File: config.mk
export PLATFORM = asap7
export DESIGN_NAME = signed_scan_display
export DESIGN_NICKNAME = d
export VERILOG_FILES = /design/src/rtl/signed_scan_display.sv
export SDC_FILE = /design/constraint.sdc
export NUM_CORES = 1
export LEC_CHECK = 0
export ABC_CLOCK_PERIOD_IN_PS = 470
export BUFFER_PORTS_ARGS = -buffer_cell BUFx2_ASAP7_75t_R
export CAP_MARGIN = 40
export CORE_ASPECT_RATIO = 1.2
export CORE_UTILIZATION = 60
export CORNER = BC
export DETAILED_ROUTE_END_ITERATION = 12
export GPL_TIMING_DRIVEN = 0
export PLACE_DENSITY = 0.89
export SYNTH_ARGS = -nofsm -noshare
export SYNTH_HDL_FRONTEND = slang
export SYNTH_SLANG_ARGS = --single-unit
File: constraint.sdc
# times in ps, capacitances in fF
create_clock -name clk -period 470 [get_ports clk]
set_input_delay 94 -clock clk [delete_from_list [all_inputs] [get_ports clk]]
set_output_delay 94 -clock clk [all_outputs]
set_load 10 [all_outputs]
File: src/rtl/signed_scan_display.sv
// Signed value to multiplexed 7-segment display: valid/ready capture, sequential
// double-dabble to sign-magnitude BCD, then leading-zero blanked digit scan.
module signed_scan_display #(
  parameter int WIDTH    = 8,
  parameter int DIGITS   = 4,
  parameter int SCAN_DIV = 1000
) (
  input  logic              clk,
  input  logic              rst_n,
  input  logic              in_valid,
  output logic              in_ready,
  input  logic [WIDTH-1:0]  in_value,
  output logic [6:0]        seg,
  output logic [DIGITS-1:0] dig_en,
  output logic              neg,
  output logic              ovf,
  output logic              busy
);
  localparam int NB = (WIDTH * 3) / 10 + 1;
  localparam int CW = $clog2(WIDTH + 1);
  localparam int PW = (SCAN_DIV > 1) ? $clog2(SCAN_DIV) : 1;
  localparam int IW = $clog2(DIGITS);

  typedef enum logic [1:0] {IDLE = 2'd0, CONVERT = 2'd1, COMMIT = 2'd2} state_t;

  state_t            state_q, state_d;
  logic              sign_q, sign_d;
  logic [WIDTH-1:0]  bin_q, bin_d;
  logic [4*NB-1:0]   bcd_q, bcd_d, bcd_adj;
  logic [CW-1:0]     cnt_q, cnt_d;
  logic [4*NB-1:0]   disp_bcd_q, disp_bcd_d;
  logic              disp_neg_q, disp_neg_d;
  logic              disp_ovf_q, disp_ovf_d;
  logic [PW-1:0]     presc_q, presc_d;
  logic [IW-1:0]     idx_q, idx_d;
  logic [3:0]        cur_digit;
  int                top_k;

  function automatic logic [6:0] glyph(input logic [3:0] d);
    logic [6:0] g;
    case (d)
      4'd0:    g = 7'b0111111;
      4'd1:    g = 7'b0000110;
      4'd2:    g = 7'b1011011;
      4'd3:    g = 7'b1001111;
      4'd4:    g = 7'b1100110;
      4'd5:    g = 7'b1101101;
      4'd6:    g = 7'b1111101;
      4'd7:    g = 7'b0000111;
      4'd8:    g = 7'b1111111;
      4'd9:    g = 7'b1101111;
      default: g = 7'b0000000;
    endcase
    return g;
  endfunction

  // Index of the most significant nonzero BCD digit; zero counts as one digit.
  function automatic int msd(input logic [4*NB-1:0] b);
    int k;
    k = 0;
    for (int i = 0; i < NB; i++) begin
      if (b[4*i +: 4] != 4'd0) k = i;
      else k = k;
    end
    return k;
  endfunction

  // FSM state register
  always_ff @(posedge clk or negedge rst_n) begin
    if (!rst_n) state_q <= IDLE;
    else        state_q <= state_d;
  end

  // FSM next-state logic
  always_comb begin
    state_d = state_q;
    case (state_q)
      IDLE:    if (in_valid) state_d = CONVERT; else state_d = IDLE;
      CONVERT: if (cnt_q == CW'(WIDTH - 1)) state_d = COMMIT; else state_d = CONVERT;
      COMMIT:  state_d = IDLE;
      default: state_d = IDLE;
    endcase
  end

  // FSM outputs
  always_comb begin
    in_ready = (state_q == IDLE);
    busy     = (state_q != IDLE);
  end

  // Conversion datapath and display register loads
  always_comb begin
    sign_d     = sign_q;
    bin_d      = bin_q;
    bcd_d      = bcd_q;
    cnt_d      = cnt_q;
    disp_bcd_d = disp_bcd_q;
    disp_neg_d = disp_neg_q;
    disp_ovf_d = disp_ovf_q;
    bcd_adj    = bcd_q;
    for (int i = 0; i < NB; i++) begin
      if (bcd_q[4*i +: 4] >= 4'd5) bcd_adj[4*i +: 4] = bcd_q[4*i +: 4] + 4'd3;
      else                          bcd_adj[4*i +: 4] = bcd_q[4*i +: 4];
    end
    case (state_q)
      IDLE: begin
        if (in_valid) begin
          sign_d = in_value[WIDTH-1];
          // Negating -2^(WIDTH-1) yields 2^(WIDTH-1) when read as unsigned.
          bin_d  = in_value[WIDTH-1] ? (~in_value + {{(WIDTH-1){1'b0}}, 1'b1}) : in_value;
          bcd_d  = '0;
          cnt_d  = '0;
        end else begin
          cnt_d = cnt_q;
        end
      end
      CONVERT: begin
        bcd_d = {bcd_adj[4*NB-2:0], bin_q[WIDTH-1]};
        bin_d = {bin_q[WIDTH-2:0], 1'b0};
        cnt_d = cnt_q + CW'(1);
      end
      COMMIT: begin
        disp_bcd_d = bcd_q;
        disp_neg_d = sign_q;
        disp_ovf_d = ((msd(bcd_q) + (sign_q ? 2 : 1)) > DIGITS);
      end
      default: begin
        cnt_d = '0;
      end
    endcase
  end

  // Conversion and display registers
  always_ff @(posedge clk or negedge rst_n) begin
    if (!rst_n) begin
      sign_q     <= 1'b0;
      bin_q      <= '0;
      bcd_q      <= '0;
      cnt_q      <= '0;
      disp_bcd_q <= '0;
      disp_neg_q <= 1'b0;
      disp_ovf_q <= 1'b0;
    end else begin
      sign_q     <= sign_d;
      bin_q      <= bin_d;
      bcd_q      <= bcd_d;
      cnt_q      <= cnt_d;
      disp_bcd_q <= disp_bcd_d;
      disp_neg_q <= disp_neg_d;
      disp_ovf_q <= disp_ovf_d;
    end
  end

  // Scan prescaler and digit index; free-running regardless of FSM state
  always_comb begin
    if (presc_q == PW'(SCAN_DIV - 1)) begin
      presc_d = '0;
      if (idx_q == IW'(DIGITS - 1)) idx_d = '0;
      else                          idx_d = idx_q + IW'(1);
    end else begin
      presc_d = presc_q + PW'(1);
      idx_d   = idx_q;
    end
  end

  // Scan registers
  always_ff @(posedge clk or negedge rst_n) begin
    if (!rst_n) begin
      presc_q <= '0;
      idx_q   <= '0;
    end else begin
      presc_q <= presc_d;
      idx_q   <= idx_d;
    end
  end

  // Segment pattern for the currently enabled position
  always_comb begin
    top_k     = msd(disp_bcd_q);
    cur_digit = 4'd0;
    for (int i = 0; i < NB; i++) begin
      if (int'(idx_q) == i) cur_digit = disp_bcd_q[4*i +: 4];
      else                  cur_digit = cur_digit;
    end
    if (disp_ovf_q)                                seg = 7'b0001000;
    else if (int'(idx_q) <= top_k)                 seg = glyph(cur_digit);
    else if (int'(idx_q) == top_k + 1 && disp_neg_q) seg = 7'b1000000;
    else                                           seg = 7'b0000000;
  end

  // Digit enable and status outputs
  always_comb begin
    dig_en = {{(DIGITS-1){1'b0}}, 1'b1} << idx_q;
    neg    = disp_neg_q;
    ovf    = disp_ovf_q;
  end
endmodule
==> flow_summary_export.csv, run 1 <==
group,metric,value,unit
placed_design,io_buffers,23,
job,max_cap_violations,0,
status,outcome,"complete, no violations",
timing,final.min_clock_period,359,ps
finish,num-nets-final,401,
timing,tightest_slew,176,ps
routing,wirelength,721,um
worst_hold_path,min_path_type,"register to register",
placed_design,place_area,50.9,um^2
timing,hold_violations,0,
placed_design,placed_cells,451,
synthesis,ys_seq_area_share,43.8,%
finish,area_delta_synth_final,15.1,%
clock_tree,numCtsBuffers,5,
timing,relSlewSlack,44.9,%
clock_tree,cts_root_buf,"BUFx2",
clock_tree,post-cts-setup-buffers,0,
finish,register_area,19.7,um^2
finish,stdcell_area,51.9,um^2
clock_tree,path_clk_slew,35,ps
critical_path,cp_max_fo,10,
grt,grt_pass1_vias,2912,
placed_design,gp_congestion,0.532,
floorplan,fp-row-count,34,
synthesis,synth_cell_types,36,
power_and_ir_drop,total_power,0.000861,W
power_and_ir_drop,p_seq_share,31.1,%
clock_tree,cts_tree,"done",
floorplan,die_x,9.91,um
synthesis,syn_area,45.0,um^2
routing,drc,0,
finish,fin_cells,459,
floorplan,die_y,11.5,um
finish,fin_util,72.2,%
clock_tree,cts_sinks,52,
synthesis,synthMostInstantiatedCell,"DFFASRHQNx1",
grt,grt_usage,8.07,%
synthesis,synthTopCellsByCount,"52 x DFFASRHQNx1, 30 x INVx1, 27 x NAND2x1",
synthesis,synth_largest_area_cell,"DFFASRHQNx1",
routing,vias,3008,
synthesis,async_flop_share,100,%
power_and_ir_drop,vdd_ir_drop_max,4.11,mV
critical_path,crit_path_start_kind,"register",
synthesis,yosys_warnings,1,
power_and_ir_drop,power_leakage,24.8,nW
finish,n_fill_cell,393,
power_and_ir_drop,p_int,0.000481,W
grt,grt_pass1_wl,1230,um
synthesis,synth_top_area_share,43.8,%
routing,first_pass_iters,4,
clock_tree,cts_resized,0,
timing,tns,0,ps
routing,post_drt_wl_per_cell,1.57,um
critical_path,cp-end-kind,"primary output",
critical_path,critPathArrivalTime,265,ps
routing,m2_length,237,um
critical_path,cp.required,376,ps
synthesis,syn_area_per_cell,0.146,um^2
synthesis,synthCells,309,
timing,finalCritPeriodShare,76.5,%
clock_tree,cts.htree.levels,2,
finish,num_antenna_cells,0,
clock_tree,clockBufferDepth,2,
floorplan,dieArea,114,um^2
timing,setup_violations,0,
critical_path,critPathMaxStageDelay,58,ps
routing,drt_iter0_markers,102,
routing,dr_wl_m3,418,um
synthesis,yosys_most_used_dff,"DFFASRHQNx1",
timing,fmax,2.78,GHz
synthesis,ys_seq_elements,52,
power_and_ir_drop,switching_share,44.1,%
routing,vias_per_cell,6.55,
finish,final_layout_size_suffix_gt1_share,31.7,%
routing,highest_layer,"M5",
power_and_ir_drop,p_sw,0.000380,W
placed_design,post-dp-hpwl,558,um
critical_path,cpMaxStageDelayCell,"DFFASRHQNx1",
clock_tree,cts_hold_buf,0,
timing,slew_viol_final,0,
floorplan,coreArea,71.9,um^2
routing,route.m4.wl,53,um
grt,grt.overflow.total,0,
grt,grt_start_max_net_pins,53,
timing,rsz0062_at_grt,"no",
routing,ant_nets,0,
timing,final.setup_skew,4.94,ps
power_and_ir_drop,power_frac_clock,11.6,%
clock_tree,worstSkewPairLatency,43,ps
power_and_ir_drop,comb_power_share,57.3,%
finish,multi_input_area,22.4,um^2
critical_path,critPathKind,"register to primary output",
power_and_ir_drop,cellPowerDensity,16600,nW/um^2
critical_path,rrSetupSlack,249,ps
floorplan,ios,26,
synthesis,yosys-top-cells-area,"DFFASRHQNx1 44%, OA21x2 5.7%, NAND2x1 5.2%",
floorplan,initial_core_util,62.7,%
critical_path,path_cells,"INVx1 > BUFx3 > AOI211x1 > OR4x1 > OA211x2 > OA21x2 > BUFx2",
## per-layer routing
metal	GRT usage, %	vias to the layer above
M7	0	-
M6	0	0
M5	2.03	0
M4	2.26	13
M3	19.3	134
M2	15.3	1684
M1	-	1177
## worst paths after layout
check	start	to	cells past startpoint
max	idx_q[0]$_DFFE_PN0P_	seg[0]	7
min	bin_q[7]$_DFFE_PN0P_	bcd_q[0]$_DFFE_PN0P_	1
max reg2reg	presc_q[0]$_DFF_PN0_	presc_q[9]$_DFF_PN0_	5
min reg2reg	bin_q[7]$_DFFE_PN0P_	bcd_q[0]$_DFFE_PN0P_	1
max in group asynchronous	rst_n	presc_q[1]$_DFF_PN0_	1
min in group asynchronous	rst_n	cnt_q[1]$_DFFE_PN0P_	1
## cells in the final DEF (no fill, tap or decap), types with 2 or more instances in the layout
cell type,Yosys,layout
TIEHIx1,1,52
AND3x1,15,15
OAI22x1,7,7
OR4x1,3,3
AO221x1,5,5
BUFx2,19,47
OA211x2,9,9
BUFx12,0,2
AOI211x1,2,2
NAND2x1,27,27
BUFx3,2,2
XNOR2x2,10,10
XOR2x2,5,5
OR4x2,2,2
XNOR2x1,2,2
INVx1,30,30
DFFASRHQNx1,52,52
AO211x2,2,2
OA21x2,25,25
AND2x2,12,12
OAI21x1,10,10
OR3x2,2,2
NOR2x1,7,7
AO21x1,17,17
AOI21x1,10,10
AO32x1,9,9
AND4x1,3,3
OR3x1,12,12
## worst max-delay path: cells and delay by family (launching register included)
family | cells | cell delay, ps
AO/OA/AOI/OAI | 3 | 64
buffers and inverters | 3 | 63
flip-flops | 1 | 58
AND/OR/NAND/NOR | 1 | 35
## cell families (layout without fill, tap and decap cells)
family	count (synthesis)	after routing	share of synthesized area [%]
buffers and inverters	51	82	6.38
AOI/OAI and AO/OA	98	98	25.3
DFF	52	52	43.8
adders and majority gates	1	1	0.291
and+or+nand+nor	88	88	18.0
xor gates and xnor gates	17	17	6.12
other	2	53	0.194
## power groups by stage
stage / Clock (W) / Sequential, W / Combinational [W]
2_1_floorplan: 0 / 0.000266 / 0.000433
3_3_place_gp: 0 / 0.000271 / 0.000486
3_5_place_dp: 0 / 0.000273 / 0.000492
4_1_cts: 0.000100 / 0.000268 / 0.000494
5_1_grt: 0.000104 / 0.000271 / 0.000512
6_report: 0.000100 / 0.000268 / 0.000494
## layout make-up
cell class | instances | share of cell area, %
multi-input cells | 204 | 43.1
well taps | 68 | 3.82
inverters | 30 | 2.53
flip-flops and latches | 52 | 38.0
repair buffers | 23 | 3.23
clock buffers | 7 | 1.60
plain buffers | 21 | 3.01
clock inverters | 1 | 0.197
tie cells | 53 | 4.47
## per-stage QoR
stage | hold slack (ps) | setup slack [ps]
2_1_floorplan | 36.7 | 174
3_3_place_gp | 37.8 | 165
3_5_place_dp | 38.2 | 164
4_1_cts | 37.9 | 111
5_1_grt | 39.4 | 102
6_report | 37.6 | 111
## state kept, by name, summed over array words and instances (netlist names)
name / count
bcd_q: 12
bin_q: 8
cnt_q: 4
disp_bcd_q: 12
idx_q: 2
neg: 1
presc_q: 10
sign_q: 1
state_q: 2
Note: power is estimated with default switching activity, not from simulation.
==> run 2, diff against run 1 <==
--- a/config.mk
+++ b/config.mk
@@ -5,7 +5,8 @@
 export SDC_FILE = /design/constraint.sdc
 export NUM_CORES = 1
 export LEC_CHECK = 0
-export ABC_CLOCK_PERIOD_IN_PS = 470
+export ABC_AREA = 1
+export ABC_CLOCK_PERIOD_IN_PS = 340
 export BUFFER_PORTS_ARGS = -buffer_cell BUFx2_ASAP7_75t_R
 export CAP_MARGIN = 40
 export CORE_ASPECT_RATIO = 1.2
==> constraint.sdc (replaced) <==
# times in ps, capacitances in fF
create_clock -name clk -period 340 [get_ports clk]
set_input_delay 68 -clock clk [delete_from_list [all_inputs] [get_ports clk]]
set_output_delay 68 -clock clk [all_outputs]
set_load 10 [all_outputs]
==> run 2 against run 1 <==
Compared with the run above:
- utilization shrank 1.1 points
- cell area grew 4.2%
- setup slack lost 98 ps
- via count grew 0.80%
- first-iteration DRC count shrank 35%
- final cell count grew 8.5%
- synthesized cell count grew 12%
- clock-buffer cell count is the same
- non-clock buffer count shrank 10
- worst hold slack lost 1.8 ps
- sequential power grew 51%
- wire length grew 0.83%
==> flow_summary_export.csv, run 2 <==
group,metric,value,unit
status,outcome,"complete, no violations",
critical_path,cp_max_fo,7,
finish,final_cell_mix,"52 x INVx1, 52 x DFFASRHQNx1, 52 x TIEHIx1",
clock_tree,cts_root_buf,"BUFx2",
finish,final_layout_size_suffix_gt1_share,22.0,%
synthesis,syn_area,47.3,um^2
critical_path,cp.required,272,ps
placed_design,place_ws,65.6,ps
timing,worst_slack,12.3,ps
grt,grt_pass1_vias,2998,
synthesis,synthTopCellsByCount,"52 x DFFASRHQNx1, 52 x INVx1, 41 x NAND2x1",
synthesis,async_flop_share,100,%
clock_tree,worstSkewPairLatency,43,ps
finish,n_fill_cell,423,
timing,tightest_slew,168,ps
critical_path,critPathArrivalTime,260,ps
clock_tree,cts_tree,"done",
clock_tree,post-cts-setup-buffers,0,
floorplan,fp-row-count,35,
clock_tree,cts_sinks,52,
clock_tree,cts_hold_buf,0,
timing,hold_violations,0,
clock_tree,path_clk_slew,34,ps
routing,vias,3032,
placed_design,gp_congestion,0.527,
floorplan,dieArea,118,um^2
floorplan,initial_core_util,62.2,%
clock_tree,clockBufferDepth,2,
routing,drc,0,
routing,drt_iter0_markers,66,
power_and_ir_drop,power_leakage,26.6,nW
power_and_ir_drop,cellPowerDensity,23100,nW/um^2
critical_path,path_cells,"BUFx12f > NAND2x1 > NOR2x1 > NOR3x1 > OAI21x1 > AND2x2 > NOR2x2 > BUFx2",
timing,rsz0062_at_grt,"no",
finish,largestRegisters,"bcd_q x12, disp_bcd_q x12, presc_q x10",
grt,grt_usage,8.17,%
floorplan,coreArea,76.0,um^2
critical_path,critPathMaxStageDelay,53,ps
grt,grt.overflow.total,0,
finish,stdcell_area,54.0,um^2
timing,slew_viol_final,0,
synthesis,synthCells,345,
routing,first_pass_iters,2,
synthesis,synth_largest_area_cell,"DFFASRHQNx1",
floorplan,die_x,10.1,um
synthesis,yosys_warnings,1,
synthesis,yosys_most_used_dff,"DFFASRHQNx1",
routing,ant_nets,0,
synthesis,synth_top_area_share,41.7,%
clock_tree,numCtsBuffers,5,
worst_hold_path,min_path_type,"register to register",
critical_path,crit_path_start_kind,"register",
finish,fin_cells,498,
finish,num_antenna_cells,0,
timing,final.setup_skew,4.80,ps
synthesis,synth_cell_types,33,
grt,grt_start_max_net_pins,53,
job,max_cap_violations,0,
timing,setup_violations,0,
routing,dr_wl_m3,409,um
critical_path,critPathKind,"register to primary output",
routing,wirelength,727,um
floorplan,die_y,11.7,um
routing,route.m4.wl,62,um
synthesis,ys_seq_elements,52,
timing,finalCritPeriodShare,96.4,%
timing,tns,0,ps
finish,area_delta_synth_final,14.2,%
routing,post_drt_wl_per_cell,1.46,um
placed_design,io_buffers,24,
routing,m2_length,239,um
grt,grt_pass1_wl,1280,um
timing,fmax,3.05,GHz
synthesis,yosys-top-cells-area,"DFFASRHQNx1 42%, NAND2x1 7.6%, NOR2x1 7.2%",
power_and_ir_drop,total_power,0.00125,W
synthesis,syn_area_per_cell,0.137,um^2
routing,vias_per_cell,6.09,
clock_tree,cts.htree.levels,2,
power_and_ir_drop,vdd_ir_drop_max,5.83,mV
clock_tree,cts_resized,0,
placed_design,place_area,53.3,um^2
synthesis,ys_seq_area_share,41.7,%
placed_design,placed_cells,490,
floorplan,ios,26,
timing,final.min_clock_period,328,ps
timing,relSlewSlack,47.7,%
critical_path,cpMaxStageDelayCell,"DFFASRHQNx1",
placed_design,post-dp-hpwl,574,um
critical_path,cp-end-kind,"primary output",
finish,num-nets-final,438,
[run 2: cells by family (layout without fill, tap and decap cells)]
family	Yosys count	in the layout	share of synthesized area [%]
flops	52	52	41.7
other cells	2	53	0.185
simple gates	125	125	26.3
buf+inv	65	97	7.74
xor+xnor	12	12	4.07
compound gates	89	89	20.1
[run 2: cell type report]
cell class | instances | area, um^2 | share of cell area [%]
repair buffers | 24 | 1.75 | 3.24
inverters | 55 | 2.55 | 4.72
clock buffers | 7 | 0.612 | 1.13
tie cells | 53 | 2.32 | 4.29
plain buffers | 10 | 1.11 | 2.05
multi-input cells | 226 | 23.8 | 44.1
well taps | 70 | 2.04 | 3.78
clock inverters | 1 | 0.0875 | 0.162
flip-flops and latches | 52 | 19.7 | 36.5
[run 2: worst paths after layout]
check	start	to	slack, ps	cells after the start
min in group asynchronous	rst_n	presc_q[6]$_DFF_PN0_	50	1
max in group asynchronous	rst_n	bcd_q[1]$_DFFE_PN0P_	253	1
max	idx_q[1]$_DFFE_PN0P_	seg[0]	12	8
min	presc_q[0]$_DFF_PN0_	presc_q[0]$_DFF_PN0_	36	0
min reg2reg	presc_q[0]$_DFF_PN0_	presc_q[0]$_DFF_PN0_	36	0
max reg2reg	state_q[1]$_DFF_PN0_	bin_q[6]$_DFFE_PN0P_	157	7
[run 2: power by group]
group | total, W | switching, W | internal (W)
sequential | 0.000405 | 0.0000798 | 0.000325
combinational | 0.000733 | 0.000446 | 0.000287
clock | 0.000112 | 0.0000724 | 0.0000392
total | 0.00125 | 0.000598 | 0.000651
[run 2: stage by stage]
stage	hold slack, ps	util [%]
after global placement	36.5	70.1
final	35.8	71.0
after floorplan	35.0	-
after detailed placement	38.0	70.1
after CTS	36.5	71.0
after global routing	36.6	71.0
[run 2: layer usage]
metal / vias to the layer above / global-route usage, % / part of all wire [%]
M1: 1211 / - / -
M2: 1661 / 16.3 / 33
M6: 0 / 0 / 0
M5: 0 / 2.28 / 2.2
M7: - / 0 / 0
M4: 14 / 2.24 / 8.5
M3: 146 / 18.6 / 56
[run 2: critical path, delay by kind of cell, from the launching register on]
| kind | cells | cell delay (ps) |
|---|---|---|
| AND/OR/NAND/NOR | 5 | 93 |
| flip-flops | 1 | 53 |
| buffers and inverters | 2 | 46 |
| AO/OA/AOI/OAI | 1 | 20 |
==> run 3, diff against run 2 <==
--- a/config.mk
+++ b/config.mk
@@ -5,7 +5,6 @@
 export SDC_FILE = /design/constraint.sdc
 export NUM_CORES = 1
 export LEC_CHECK = 0
-export ABC_AREA = 1
 export ABC_CLOCK_PERIOD_IN_PS = 340
 export BUFFER_PORTS_ARGS = -buffer_cell BUFx2_ASAP7_75t_R
 export CAP_MARGIN = 40
==> run 3 against run 2 <==
Compared with the run above:
- utilization is 1.2 points higher
- sequential power is 8.6% lower
- total power is 4.8% lower
- maximum frequency is 0.83% lower
- clock skew hardly changed
- sequential share of layout area is 1.5 points higher
- non-clock buffer count is 11 higher
- critical path depth is 1 lower
- die area is 3.9% lower
- largest cell class unchanged
- highest routed layer unchanged
==> flow_summary_export.csv, run 3 (synthesized netlist as in run 1, its figures left out) <==
group,metric,value,unit
status,outcome,"complete, no violations",
timing,relSlewSlack,44.5,%
clock_tree,worstSkewPairLatency,43,ps
critical_path,r2r-end,"presc_q[9]$_DFF_PN0_",
timing,tns,0,ps
timing,tightest_slew,178,ps
floorplan,die_x,9.91,um
worst_hold_path,min_path_type,"register to register",
grt,grt.overflow.total,0,
clock_tree,clockBufferDepth,2,
routing,vias,2989,
critical_path,reg2reg_depth,5,
timing,finalCritPeriodShare,97.2,%
worst_hold_path,whs_endpoint,"bcd_q[0]$_DFFE_PN0P_",
placed_design,io_buffers,23,
grt,grt_pass1_vias,2912,
job,max_cap_violations,0,
critical_path,critPathArrivalTime,262,ps
finish,final_cell_mix,"52 x DFFASRHQNx1, 52 x TIEHIx1, 47 x BUFx2",
timing,hold_violations,0,
clock_tree,cts.htree.levels,2,
clock_tree,cts_sinks,52,
critical_path,critPathMaxStageDelay,56,ps
critical_path,crit_path_start_kind,"register",
floorplan,ios,26,
timing,final.setup_skew,4.83,ps
grt,grt_pass1_wl,1230,um
clock_tree,path_clk_slew,35,ps
routing,post_drt_wl_per_cell,1.57,um
critical_path,path_cells,"INVx1 > BUFx3 > AOI211x1 > OR4x1 > OA211x2 > OA21x2 > BUFx2",
clock_tree,numCtsBuffers,5,
critical_path,reg2reg_from,"presc_q[0]$_DFF_PN0_",
timing,fmax,3.03,GHz
timing,rsz0062_at_grt,"no",
floorplan,dieArea,114,um^2
critical_path,cp_top_family,"compound AO/OA/AOI/OAI gates",
placed_design,post-dp-hpwl,558,um
clock_tree,cts_hold_buf,0,
critical_path,rrSetupSlack,119,ps
placed_design,gp_congestion,0.532,
floorplan,initial_core_util,62.7,%
routing,dr_wl_m3,417,um
critical_path,cp-end-kind,"primary output",
finish,fin_util,72.3,%
critical_path,critPathKind,"register to primary output",
floorplan,coreArea,71.9,um^2
critical_path,cp_max_fo,10,
worst_hold_path,hold_start,"bin_q[7]$_DFFE_PN0P_",
routing,m2_length,240,um
timing,final.min_clock_period,330,ps
routing,drt_iter0_markers,79,
grt,grt_usage,8.07,%
finish,num-nets-final,402,
timing,setup_violations,0,
routing,wirelength,722,um
power_and_ir_drop,vdd_ir_drop_max,5.67,mV
timing,slew_viol_final,0,
worst_hold_path,holdPathStages,1,
clock_tree,cts_resized,0,
critical_path,cpMaxStageDelayCell,"DFFASRHQNx1",
floorplan,fp-row-count,34,
routing,route.m4.wl,52,um
finish,num_antenna_cells,0,
routing,first_pass_iters,4,
floorplan,die_y,11.5,um
power_and_ir_drop,cellPowerDensity,22900,nW/um^2
routing,highest_layer,"M5",
critical_path,crit_buf_inv,3,
clock_tree,cts_root_buf,"BUFx2",
routing,drc,0,
grt,grt_start_max_net_pins,53,
finish,final_layout_size_suffix_gt1_share,31.9,%
clock_tree,cts_tree,"done",
finish,area_delta_synth_final,15.3,%
critical_path,cp.required,272,ps
routing,ant_nets,0,
finish,largestRegisters,"bcd_q x12, disp_bcd_q x12, presc_q x10",
power_and_ir_drop,power_leakage,25.0,nW
routing,vias_per_cell,6.50,
run 3: metrics by stage:
| step | total power (W) | area (um^2) | instances | setup WS (ps) | hold WS [ps] |
|---|---|---|---|---|---|
| 2_1_floorplan | 0.000966 | 47.3 | 360 | 70.3 | 36.7 |
| 3_3_place_gp | 0.00105 | 50.9 | 451 | 61.2 | 37.8 |
| 3_5_place_dp | 0.00106 | 50.9 | 451 | 59.7 | 38.2 |
| 4_1_cts | 0.00119 | 51.9 | 459 | 6.83 | 37.9 |
| 5_1_grt | 0.00123 | 51.9 | 460 | 1.79 | 37.6 |
| 6_report | 0.00119 | 51.9 | 460 | 9.51 | 37.5 |
run 3: metal layers:
metal	track usage, %	vias to the layer above
M1	-	1179
M2	15.3	1675
M3	19.3	125
M4	2.26	10
M5	2.03	0
M6	0	0
M7	0	-
run 3: final cells by class:
| type | instances | area, um^2 |
|---|---|---|
| tap | 68 | 1.98 |
| fill | 392 | 19.9 |
| timing repair buffer | 24 | 1.76 |
| buffer | 21 | 1.56 |
| sequential | 52 | 19.7 |
| clock inverter | 1 | 0.102 |
| multi-input combinational | 204 | 22.4 |
| clock buffer | 7 | 0.831 |
| tie | 53 | 2.32 |
| inverter | 30 | 1.31 |
run 3: power by group:
group          leakage, nW  total (W)  internal [W]  switching [W]
Combinational         18.5   0.000682      0.000296       0.000386
Sequential            5.74   0.000370      0.000307      0.0000635
Clock                0.756   0.000138     0.0000631      0.0000751
Total                 25.0    0.00119      0.000666       0.000524
run 3: repair_timing:
item	4_1_cts	5_1_grt
setup buffers	0	1
endpoints found under the hold margin	0	0
endpoints found under the setup margin	0	1
run 3: how the worst max path moves through the flow:
| stage | start | endpoint | depth (start not counted) |
|---|---|---|---|
| floorplan | idx_q[0]$_DFFE_PN0P_ | seg[6] | 5 |
| global placement | idx_q[0]$_DFFE_PN0P_ | seg[0] | 7 |
| detailed placement | idx_q[0]$_DFFE_PN0P_ | seg[0] | 7 |
| CTS | idx_q[0]$_DFFE_PN0P_ | seg[0] | 7 |
| global route | idx_q[0]$_DFFE_PN0P_ | seg[0] | 7 |
| finish | idx_q[0]$_DFFE_PN0P_ | seg[0] | 7 |
